## src/rtl/sum_accumulator.sv

```systemverilog
// rtl/sum_accumulator.sv - accumulates COUNT adder sums per result behind valid/ready handshakes
// Define SUM_ACC_SATURATE_EN to clamp the accumulator on overflow instead of wrapping.
module sum_accumulator #(
  parameter int IN_W  = 8,
  parameter int ACC_W = 16,
  parameter int COUNT = 4
) (
  input  logic             clk,
  input  logic             rst,
  input  logic             clear,
  input  logic [IN_W-1:0]  in_data,
  input  logic             in_valid,
  output logic             in_ready,
  output logic [ACC_W-1:0] out_data,
  output logic             out_ovf,
  output logic             out_valid,
  input  logic             out_ready,
  output logic             busy
);

  typedef enum logic {
    ST_ACC  = 1'b0,
    ST_HOLD = 1'b1
  } state_t;

  localparam logic [7:0] LAST_CNT = 8'(COUNT - 1);

  state_t           state;
  logic [ACC_W-1:0] acc;
  logic [7:0]       cnt;
  logic             ovf_acc;

  logic [ACC_W:0]   sum;
  logic             carry;
  logic [ACC_W-1:0] next_acc;
  logic             accept;

  always_comb begin
    sum   = {1'b0, acc} + {{(ACC_W + 1 - IN_W){1'b0}}, in_data};
    carry = sum[ACC_W];
`ifdef SUM_ACC_SATURATE_EN
    // Once a result has overflowed it stays pinned at all ones until it is emitted.
    next_acc = (carry | ovf_acc) ? {ACC_W{1'b1}} : sum[ACC_W-1:0];
`else
    next_acc = sum[ACC_W-1:0];
`endif
  end

  // in_ready is a register, so out_ready never reaches it combinationally.
  assign accept = in_valid & in_ready;
  assign busy   = (cnt != 8'd0);

  always_ff @(posedge clk or posedge rst) begin
    if (rst) begin
      state     <= ST_ACC;
      acc       <= '0;
      cnt       <= '0;
      ovf_acc   <= 1'b0;
      out_data  <= '0;
      out_ovf   <= 1'b0;
      out_valid <= 1'b0;
      in_ready  <= 1'b1;
    end else begin
      case (state)
        ST_ACC: begin
          if (clear) begin
            // clear takes priority over a sample accepted in the same cycle
            acc     <= '0;
            cnt     <= '0;
            ovf_acc <= 1'b0;
          end else if (accept) begin
            if (cnt == LAST_CNT) begin
              out_data  <= next_acc;
              out_ovf   <= ovf_acc | carry;
              out_valid <= 1'b1;
              in_ready  <= 1'b0;
              acc       <= '0;
              cnt       <= '0;
              ovf_acc   <= 1'b0;
              state     <= ST_HOLD;
            end else begin
              acc     <= next_acc;
              cnt     <= cnt + 8'd1;
              ovf_acc <= ovf_acc | carry;
            end
          end
        end
        ST_HOLD: begin
          if (out_valid && out_ready) begin
            out_valid <= 1'b0;
            in_ready  <= 1'b1;
            state     <= ST_ACC;
          end
        end
        default: state <= ST_ACC;
      endcase
    end
  end

endmodule
```

## config.mk

```make
export PLATFORM = asap7
export DESIGN_NAME = sum_accumulator
export DESIGN_NICKNAME = d
export VERILOG_FILES = /design/src/rtl/sum_accumulator.sv
export SDC_FILE = /design/constraint.sdc
export NUM_CORES = 1
export LEC_CHECK = 0
export CAP_MARGIN = 20
export CORE_ASPECT_RATIO = 1.2
export CORE_MARGIN = 2.5
export CORE_UTILIZATION = 60
export CORNER = BC
export CTS_CLUSTER_SIZE = 8
export DETAILED_ROUTE_END_ITERATION = 7
export DONT_BUFFER_PORTS = 1
export GPL_TIMING_DRIVEN = 0
export HOLD_SLACK_MARGIN = 2.0
export PLACE_DENSITY = 0.77
export SLEW_MARGIN = 10
export SYNTH_ARGS = -nofsm -noshare
export SYNTH_HDL_FRONTEND = slang
export SYNTH_SLANG_ARGS = --single-unit
```

## constraint.sdc

```tcl
# times in ps, capacitances in fF
create_clock -name clk -period 330 [get_ports clk]
set_clock_uncertainty 5 [all_clocks]
set_input_delay 66 -clock clk [delete_from_list [all_inputs] [get_ports clk]]
set_output_delay 66 -clock clk [all_outputs]
set_load 2 [all_outputs]
```

==> results of run 1 <==
-- final cells by class --
type	instances	area, sq um
tie cells	45	1.97
clock inverters	2	0.146
fillers	401	20.4
repair buffers	2	0.437
well taps	66	1.92
inverters	51	2.25
flip-flops and latches	45	17.1
multi-input cells	199	22.0
plain buffers	14	1.04
clock buffers	6	0.598
-- worst paths after layout --
path                                           from                        to  depth (start not counted)  slack, ps
hold / removal                            out_ready           state$_DFF_PP0_                          2         20
max in group asynchronous                       rst       acc[14]$_DFFE_PP0P_                          3        215
setup reg to reg                 acc[0]$_DFFE_PP0P_  out_data[13]$_DFFE_PP0P_                         10         46
setup / recovery                 acc[0]$_DFFE_PP0P_  out_data[13]$_DFFE_PP0P_                         10         46
hold reg to reg            out_data[12]$_DFFE_PP0P_  out_data[12]$_DFFE_PP0P_                          1         34
min in group asynchronous                       rst   out_data[1]$_DFFE_PP0P_                          1         20
-- cell families after synthesis --
family,after synthesis,synth area share
other,1,0.00103
AOI/OAI and AO/OA,92,0.245
and+or+nand+nor,86,0.195
xor gates and xnor gates,18,0.0685
buffers and inverters,65,0.0774
adders and majority gates,3,0.0110
DFF,45,0.402
-- routing by layer --
layer,part of all wire,GRT usage
M6,0,0
M5,0.058,0.0214
M2,0.33,0.114
M3,0.51,0.124
M4,0.10,0.0207
M7,0,0
-- cells in the mapped netlist (2+ instances only) --
master	number	area (sq um)
INVx1_ASAP7_75t_R	50	2.19
DFFASRHQNx1_ASAP7_75t_R	45	17.1
AO21x1_ASAP7_75t_R	27	2.36
OA21x2_ASAP7_75t_R	17	1.74
NAND2x1_ASAP7_75t_R	16	1.40
OAI21x1_ASAP7_75t_R	16	1.87
XNOR2x2_ASAP7_75t_R	15	2.41
OR3x1_ASAP7_75t_R	14	1.22
AND2x2_ASAP7_75t_R	13	1.14
BUFx2_ASAP7_75t_R	13	0.948
AND3x1_ASAP7_75t_R	11	0.962
AND4x1_ASAP7_75t_R	10	1.02
NOR2x1_ASAP7_75t_R	8	0.700
OA211x2_ASAP7_75t_R	7	0.816
OAI22x1_ASAP7_75t_R	5	0.729
AO221x1_ASAP7_75t_R	4	0.583
AO22x1_ASAP7_75t_R	4	0.525
AOI21x1_ASAP7_75t_R	4	0.467
AOI22x1_ASAP7_75t_R	3	0.437
NOR3x1_ASAP7_75t_R	3	0.481
OR4x1_ASAP7_75t_R	3	0.306
MAJx2_ASAP7_75t_R	2	0.262
OR2x2_ASAP7_75t_R	2	0.175
XOR2x2_ASAP7_75t_R	2	0.321
-- layout by cell type, fill, tap and decap left out, drive strengths merged, types with 2 or more instances in the layout --
master and count:
INV 53, AND4 11, AND2 13, MAJ 2, AOI22 3, XNOR2 16, NOR2 9, AO22 4
NOR3 3, OA211 7, AO21 27, BUF 22, OR2 3, AOI21 4, AND3 11, NAND2 17
OA21 17, OAI22 5, TIEHI 45, OR3 14, XOR2 2, DFFASRHQN 45, AO221 4, OR4 4
OAI21 16
-- power by group --
group          total [mW]  internal (mW)  switching, mW
registers           0.325          0.264         0.0608
logic               0.462          0.211          0.251
clock network       0.115         0.0448         0.0702
total               0.902          0.520          0.382
-- per-stage QoR --
| step | worst slack [ps] | utilization | hold slack [ps] | power [mW] |
|---|---|---|---|---|
| global placement | 50.7 | 0.681 | 33.1 | 0.788 |
| floorplan | 61.1 | - | 31.9 | 0.742 |
| CTS | 47.1 | 0.699 | 19.3 | 0.906 |
| global route | 40.6 | 0.699 | 17.1 | 0.938 |
| detailed placement | 50.4 | 0.688 | 33.2 | 0.794 |
| finish | 45.9 | 0.699 | 19.9 | 0.902 |
-- state kept, by name, indices dropped and copies added (netlist names) --
| register | flops |
|---|---|
| acc | 16 |
| cnt | 8 |
| in_ready | 1 |
| out_data | 16 |
| out_ovf | 1 |
| out_valid | 1 |
| ovf_acc | 1 |
| state | 1 |
==> metrics.txt, run 1 <==
routed length per placed instance=1.96 microns; transition time of the tightest slew-check pin=roughly 90 ps; CP cell instances=INVx1, AND2x2, FAx1, INVx1, AO221x1, AND4x2, NOR2x2, OR2x6, OR4x1, OA211x2; data arrival time of the worst path=around 320 ps; fraction of the yosys area taken by sequential cells=0.402; Placed Cells=roughly 420; register clock-pin slew on the reported worst setup and hold paths=roughly 32 ps; total negative setup slack=0 ps; placed cell areas=46.7 sq um; number of standard cells after synthesis=between 300 and 400; ant diodes=0; total global routing track utilization=0.0578; routability congestion estimate=0.589; power density relative to cell area=around 19000 nW/um^2; insertion delay to the later sink of the worst-skew pair=about 42 ps; RSZ-0062 raised after global routing=false; required time of the critical path=between 300 and 400 ps; Vias/cell=6.98; relative slew slack=0.719; Die X=12.7 microns; total of endpoints with negative setup slack in the final report=0; post-synthesis instance area=approximately 42 sq um; Sink Count=45; first-pass GRT wire length=between 1 and 1.5 mm; area of the die=approximately 180 sq um; DRT Wirelength=between 800 and 900 microns; final number of max-transition violations=0; Synth Area per Inst=around 0.14 sq um; overall overflow remaining after global route=0; die height=about 14 microns; Worst setup EP type=flip-flop; count of cells resized by post-cts repair=0; number of vias in the routed layout=3000; maximum clock rate=between 3000 and 4000 MHz; post-detail-place hpwl=approximately 650 microns; number of max-cap violations=0; CTS H-Tree Depth=2; largest stage delay on the critical path=around 56 ps; Final Non-Filler Cells=430; clock tree from TritonCTS=built; count of nets left with antenna violations after detail routing=0; Residual DRC=0; Final Cycle Share=0.861; count of pins on the block boundary=33; CP delay by family, top=simple AND/OR/NAND/NOR gates; Final Hold Viols=0; effective utilization at floorplan=0.625; largest net degree at the start of global routing=19; Yosys reg bits=45; count of warnings emitted by yosys=1; Clock Root Buffer=BUFx2_ASAP7_75t_R; number of global-route vias before repair=2748; Detail Route M3 WL=429 microns; count of hold-fix buffers inserted at cts=0; area of all placed cells without fillers=between 40 and 50 sq um; post-synthesis cell type count=40; most used flip-flop cell after synthesis=DFFASRHQNx1_ASAP7_75t_R; maximum buffer depth of the clock tree=2; placeable core region=between 60 and 70 sq um; run status=complete, no violations; cell repeated most along the worst path=INVx1_ASAP7_75t_R; TritonCTS buffer count=5; M2 layer wirelength in the final routing=between 200 and 300 microns; VDD IR-drop max=between 3000 and 4000 uV; Synth-to-Final Area Change=11.9%; share of async-settable or async-resettable flops after synthesis=1.00; share of post-route cells with drive strength above 1=0.250; crit path launch type=flip-flop; highest fanout seen on the critical path=9; count of routing violations after the opening detailed-route iteration=around 110; count of buffers inserted at the top-level ports=0; routed wire length on M4=just under 90 microns; Leak=approximately 23 nW; cell with the largest stage delay on the worst path=DFFASRHQNx1_ASAP7_75t_R; start-to-end type of the worst setup path=flip-flop to flip-flop; number of detailed-route iterations in the first pass=4; Total Nets Final=~380; Hold WC Path Type=input pin to flip-flop; buffers inserted during post-CTS setup optimization=0; buffers plus inverters on the worst setup path=2; Cell Rows=33; minimum clock period=approximately 280 ps
No activity file was read; power rests on OpenSTA's default activity.
==> run 2, diff against run 1 <==
- REMOVE_ABC_BUFFERS: not set -> 1
==> run 2 against run 1 <==
Worst setup slack worse by 0.43 ps. Flip-flop and latch count stayed put. Sequential share of layout area is 0.91 points higher. Critical endpoint unchanged. Highest routed layer unchanged.
==> metrics.txt, run 2 (same netlist as run 1, synthesis figures left out) <==
run status=complete, no violations; Vias/cell=about 7; CP cell instances=INVx1, AND2x2, FAx1, INVx1, AO221x1, AND4x2, NOR2x2, OR2x6, OR4x1, OA211x2; total area of sequential cells=~17 sq um; count of hold-fix buffers inserted at cts=0; total global routing track utilization=0.0555; first-pass GRT wire length=1.32 mm; Die X=approximately 13 microns; insertion delay to the later sink of the worst-skew pair=40 ps; total power of the final layout=about 870 uW; relative slew slack=0.558; cell repeated most along the worst path=INVx1_ASAP7_75t_R; switching power of the nets=approximately 370 uW; transition time of the tightest slew-check pin=roughly 140 ps; minimum clock period=285 ps; largest net degree at the start of global routing=25; routed wire length on M4=roughly 95 microns; highest fanout seen on the critical path=9; area of all placed cells without fillers=between 40 and 50 sq um; register clock-pin slew on the reported worst setup and hold paths=around 28 ps; Critical Path Start=acc[0]$_DFFE_PP0P_; Leak=~22 nW; maximum buffer depth of the clock tree=2; Sink Count=45; required time of the critical path=362 ps; routability congestion estimate=0.552; total negative setup slack=0 ps; maximum clock rate=~3500 MHz; Largest regs=acc: 16 flops, out_data: 16 flops, cnt: 8 flops; VDD IR-drop max=about 3500 uV; Cell Rows=33; Worst setup EP type=flip-flop; die height=between 10 and 15 microns; count of routing violations after the opening detailed-route iteration=approximately 120; count of buffers inserted at the top-level ports=0; Hold WC Path Type=input pin to async pin; count of nets left with antenna violations after detail routing=0; number of max-cap violations=0; ant diodes=0; Switching Fraction=0.424; placeable core region=67.8 sq um; Final Cycle Share=0.862; Worst Hold Margin=20.8 ps; M2 layer wirelength in the final routing=about 280 microns; Filler cells=around 380; buffers inserted during post-CTS setup optimization=0; post-detail-place hpwl=601 microns; effective utilization at floorplan=0.625; buffers plus inverters on the worst setup path=2; TritonCTS buffer count=5; start-to-end type of the worst setup path=flip-flop to flip-flop; data arrival time of the worst path=approximately 320 ps; area of the die=around 180 sq um; DRT Wirelength=809 microns; share of power burned in combinational logic=0.498; cell with the largest stage delay on the worst path=DFFASRHQNx1_ASAP7_75t_R; Clock Root Buffer=BUFx2_ASAP7_75t_R; power density relative to cell area=approximately 19000 nW/um^2; count of cells resized by post-cts repair=0; highest metal layer with signal wires=M5; Residual DRC=0; overall overflow remaining after global route=0; number of global-route vias before repair=2747; total of endpoints with negative setup slack in the final report=0; CP delay by family, top=simple AND/OR/NAND/NOR gates; placed cell areas=45.6 sq um; commonest non-fill, non-tap cells in the layout=INVx1_ASAP7_75t_R (50), DFFASRHQNx1_ASAP7_75t_R (45), TIEHIx1_ASAP7_75t_R (45); share of post-route cells with drive strength above 1=0.218; most common cell after layout, fill and taps aside=INVx1_ASAP7_75t_R; Total Nets Final=363; register share of total power=0.386; number of detailed-route iterations in the first pass=4; launch instance of the worst register-to-register path=acc[0]$_DFFE_PP0P_; Synth-to-Final Area Change=9.12%; clock network power share=0.117; Detail Route M3 WL=between 400 and 500 microns; RSZ-0062 raised after global routing=false; clock tree from TritonCTS=built; count of pins on the block boundary=33; number of vias in the routed layout=a little under 3k; largest stage delay on the critical path=about 55 ps; Final Hold Viols=0; internal power=between 500 and 600 uW; crit path launch type=flip-flop; combined area of the multi-input logic cells=22.0 sq um; routed length per placed instance=just under 2 microns; CTS H-Tree Depth=2; final number of max-transition violations=0
## run 2: cell count changes in the layout (fill, tap and decap cells not counted), sizes merged
cell / change
INV: -2
BUF: -13
## run 2: cell type report
| class | instances | share of cell area |
|---|---|---|
| inverter | 51 | 0.0485 |
| clock buffer | 7 | 0.0132 |
| tie | 45 | 0.0426 |
| tap | 66 | 0.0416 |
| multi-input combinational | 199 | 0.476 |
| sequential | 45 | 0.369 |
| timing repair buffer | 2 | 0.00946 |
## run 2: per-stage QoR
step | worst slack (ps) | instances | util
2_1_floorplan | 60.8 | 340 | -
3_3_place_gp | 50.6 | 406 | 0.666
3_5_place_dp | 47.7 | 408 | 0.673
4_1_cts | 45.6 | 415 | 0.682
5_1_grt | 38.9 | 415 | 0.682
6_report | 45.5 | 415 | 0.682
## run 2: final timing paths
kind                                            end  slack, ps  cells after the start
max                        out_data[13]$_DFFE_PP0P_         45                     10
min                         out_data[1]$_DFFE_PP0P_         21                      1
min reg2reg                out_data[12]$_DFFE_PP0P_         33                      1
max in group asynchronous       acc[13]$_DFFE_PP0P_        237                      2
max reg2reg                out_data[13]$_DFFE_PP0P_         45                     10
min in group clk              out_valid$_DFFE_PP0P_         22                      2
## run 2: worst register-to-register path: cells and delay by family (launching register included)
| family | cells | stage delay, ps |
|---|---|---|
| compound gates | 2 | 54 |
| fa+ha+maj | 1 | 18 |
| buf+inv | 2 | 28 |
| flops | 1 | 55 |
| simple gates | 5 | 121 |
## run 2: per-layer routing
metal,GRT usage,vias to the layer above
M7,0,-
M4,0.0240,22
M2,0.113,1609
M1,-,1079
M5,0.0139,0
M3,0.118,176
M6,0,0
## run 2: power by group through the flow
stage               Clock [mW]  Combinational [mW]  Sequential, mW
detailed placement           0               0.435           0.342
global placement             0               0.428           0.341
floorplan                    0               0.392           0.334
CTS                      0.103               0.437           0.336
finish                   0.102               0.434           0.336
global route             0.110               0.455           0.342
==> run 3, diff against run 2 <==
- PLACE_DENSITY: 0.77 -> 0.86
==> run 3 against run 2 <==
Critical path depth unchanged. Largest power group unchanged. Largest cell class unchanged. Flip-flop and latch count unchanged. Sequential share of layout area down 0.29 points. Global-route usage down 0.20 points. Clock power up 30%.
==> metrics.txt, run 3 (same netlist as run 1, synthesis figures left out) <==
run status=complete, no violations; Cell Rows=33; total area of sequential cells=around 17 sq um; largest net degree at the start of global routing=25; number of detailed-route iterations in the first pass=3; Final Hold Viols=0; relative slew slack=0.570; Total Nets Final=around 360; Worst setup EP type=flip-flop; count of routing violations after the opening detailed-route iteration=between 80 and 90; routed wire length on M4=~97 microns; count of buffers inserted at the top-level ports=0; TritonCTS buffer count=5; effective utilization at floorplan=0.625; Filler cells=~370; crit path launch type=flip-flop; total global routing track utilization=0.0535; Residual DRC=0; insertion delay to the later sink of the worst-skew pair=just over 40 ps; routed length per placed instance=between 1.5 and 2 microns; combined area of the multi-input logic cells=between 20 and 25 sq um; count of hold-fix buffers inserted at cts=0; Die X=12.7 microns; Placed Cells=roughly 410; buffers inserted during post-CTS setup optimization=0; M2 layer wirelength in the final routing=~260 microns; post-detail-place hpwl=591 microns; most common cell after layout, fill and taps aside=INVx1_ASAP7_75t_R; highest fanout seen on the critical path=9; data arrival time of the worst path=about 320 ps; Leak=~22 nW; transition time of the tightest slew-check pin=138 ps; Synth-to-Final Area Change=9.98%; area of the die=roughly 180 sq um; overall overflow remaining after global route=0; routing usage on M3=0.116; Final Cycle Share=0.864; total negative setup slack=0 ps; Sink Count=45; power density relative to cell area=just under 20000 nW/um^2; Hold WC Path Type=input pin to async pin; RSZ-0062 raised after global routing=false; routing usage on M4=0.0227; routability congestion estimate=about 0.52; share of post-route cells with drive strength above 1=0.222; register clock-pin slew on the reported worst setup and hold paths=around 32 ps; CTS H-Tree Depth=2; count of nets left with antenna violations after detail routing=0; first-pass GRT wire length=1.29 mm; maximum buffer depth of the clock tree=2; count of cells resized by post-cts repair=0; Detail Route M3 WL=around 400 microns; maximum clock rate=between 3000 and 4000 MHz; DRT Wirelength=784 microns; VDD IR-drop max=between 4000 and 5000 uV; start-to-end type of the worst setup path=flip-flop to flip-flop; required time of the critical path=363 ps; routing usage on M2=0.105; clock tree from TritonCTS=built; minimum clock period=285 ps; ant diodes=0; commonest non-fill, non-tap cells in the layout=INVx1_ASAP7_75t_R (50), DFFASRHQNx1_ASAP7_75t_R (45), TIEHIx1_ASAP7_75t_R (45); number of vias in the routed layout=about 2.9k; layer with the highest usage after global routing=M3; total of endpoints with negative setup slack in the final report=0; Clock Root Buffer=BUFx2_ASAP7_75t_R; count of pins on the block boundary=33; placeable core region=approximately 68 sq um; number of max-cap violations=0; Vias/cell=6.89; Final Non-Filler Cells=around 420; number of global-route vias before repair=roughly 2.7k; final number of max-transition violations=0; die height=14.2 microns; Worst Hold Margin=about 13 ps; Largest regs=acc: 16 flops, out_data: 16 flops, cnt: 8 flops
==> run 3: changes by cell type in the layout (fill, tap and decap cells not counted) <==
cell                change
BUFx12_ASAP7_75t_R      +1
BUFx2_ASAP7_75t_R       -1
BUFx6f_ASAP7_75t_R      +2
BUFx8_ASAP7_75t_R       -1
INVx4_ASAP7_75t_R       +1
==> run 3: metrics by stage <==
| stage | utilization | instance area (sq um) | worst slack, ps | power, mW |
|---|---|---|---|---|
| after detailed placement | 0.674 | 45.7 | 50.8 | 0.776 |
| after global routing | 0.687 | 46.6 | 38.0 | 0.937 |
| final | 0.687 | 46.6 | 44.9 | 0.902 |
| after global placement | 0.666 | 45.2 | 51.7 | 0.767 |
| after CTS | 0.687 | 46.6 | 48.3 | 0.906 |
| after floorplan | - | 43.3 | 60.8 | 0.727 |
==> run 3: final timing paths <==
kind	from	cells after the start	end	slack (ps)
worst max-delay path	acc[0]$_DFFE_PP0P_	10	out_data[13]$_DFFE_PP0P_	45
worst min-delay path	rst	1	cnt[5]$_DFFE_PP0P_	13
worst max register to register	acc[0]$_DFFE_PP0P_	10	out_data[13]$_DFFE_PP0P_	45
worst min register to register	out_data[12]$_DFFE_PP0P_	1	out_data[12]$_DFFE_PP0P_	34
max in group asynchronous	rst	3	acc[14]$_DFFE_PP0P_	237
min in group clk	out_ready	2	out_valid$_DFFE_PP0P_	20
==> run 3: worst max-delay path: stages, from the launching register on <==
cell and delay [ps]:
DFFASRHQNx1_ASAP7_75t_R 56, INVx1_ASAP7_75t_R 13, AND2x2_ASAP7_75t_R 17, FAx1_ASAP7_75t_R 17, INVx1_ASAP7_75t_R 14, AO221x1_ASAP7_75t_R 28, AND4x2_ASAP7_75t_R 32, NOR2x2_ASAP7_75t_R 19
OR2x6_ASAP7_75t_R 24, OR4x1_ASAP7_75t_R 26, OA211x2_ASAP7_75t_R 27
==> run 3: report_power, final <==
part | internal, mW | switching [mW] | total [mW]
registers | 0.264 | 0.0724 | 0.337
logic | 0.200 | 0.232 | 0.432
clock network | 0.0640 | 0.0692 | 0.133
total | 0.528 | 0.373 | 0.902
==> run 3: per-layer routing <==
metal	share of wire	vias up
M1	-	1082
M2	0.33	1591
M3	0.51	177
M4	0.12	22
M5	0.036	0
M6	0	0
M7	0	-
==> run 3: area by class of cell <==
class                   count  area share
well taps                  66      0.0413
repair buffers              3      0.0106
clock buffers               7      0.0178
clock inverters             1     0.00188
multi-input cells         199       0.472
tie cells                  45      0.0422
inverters                  51      0.0482
flip-flops and latches     45       0.366
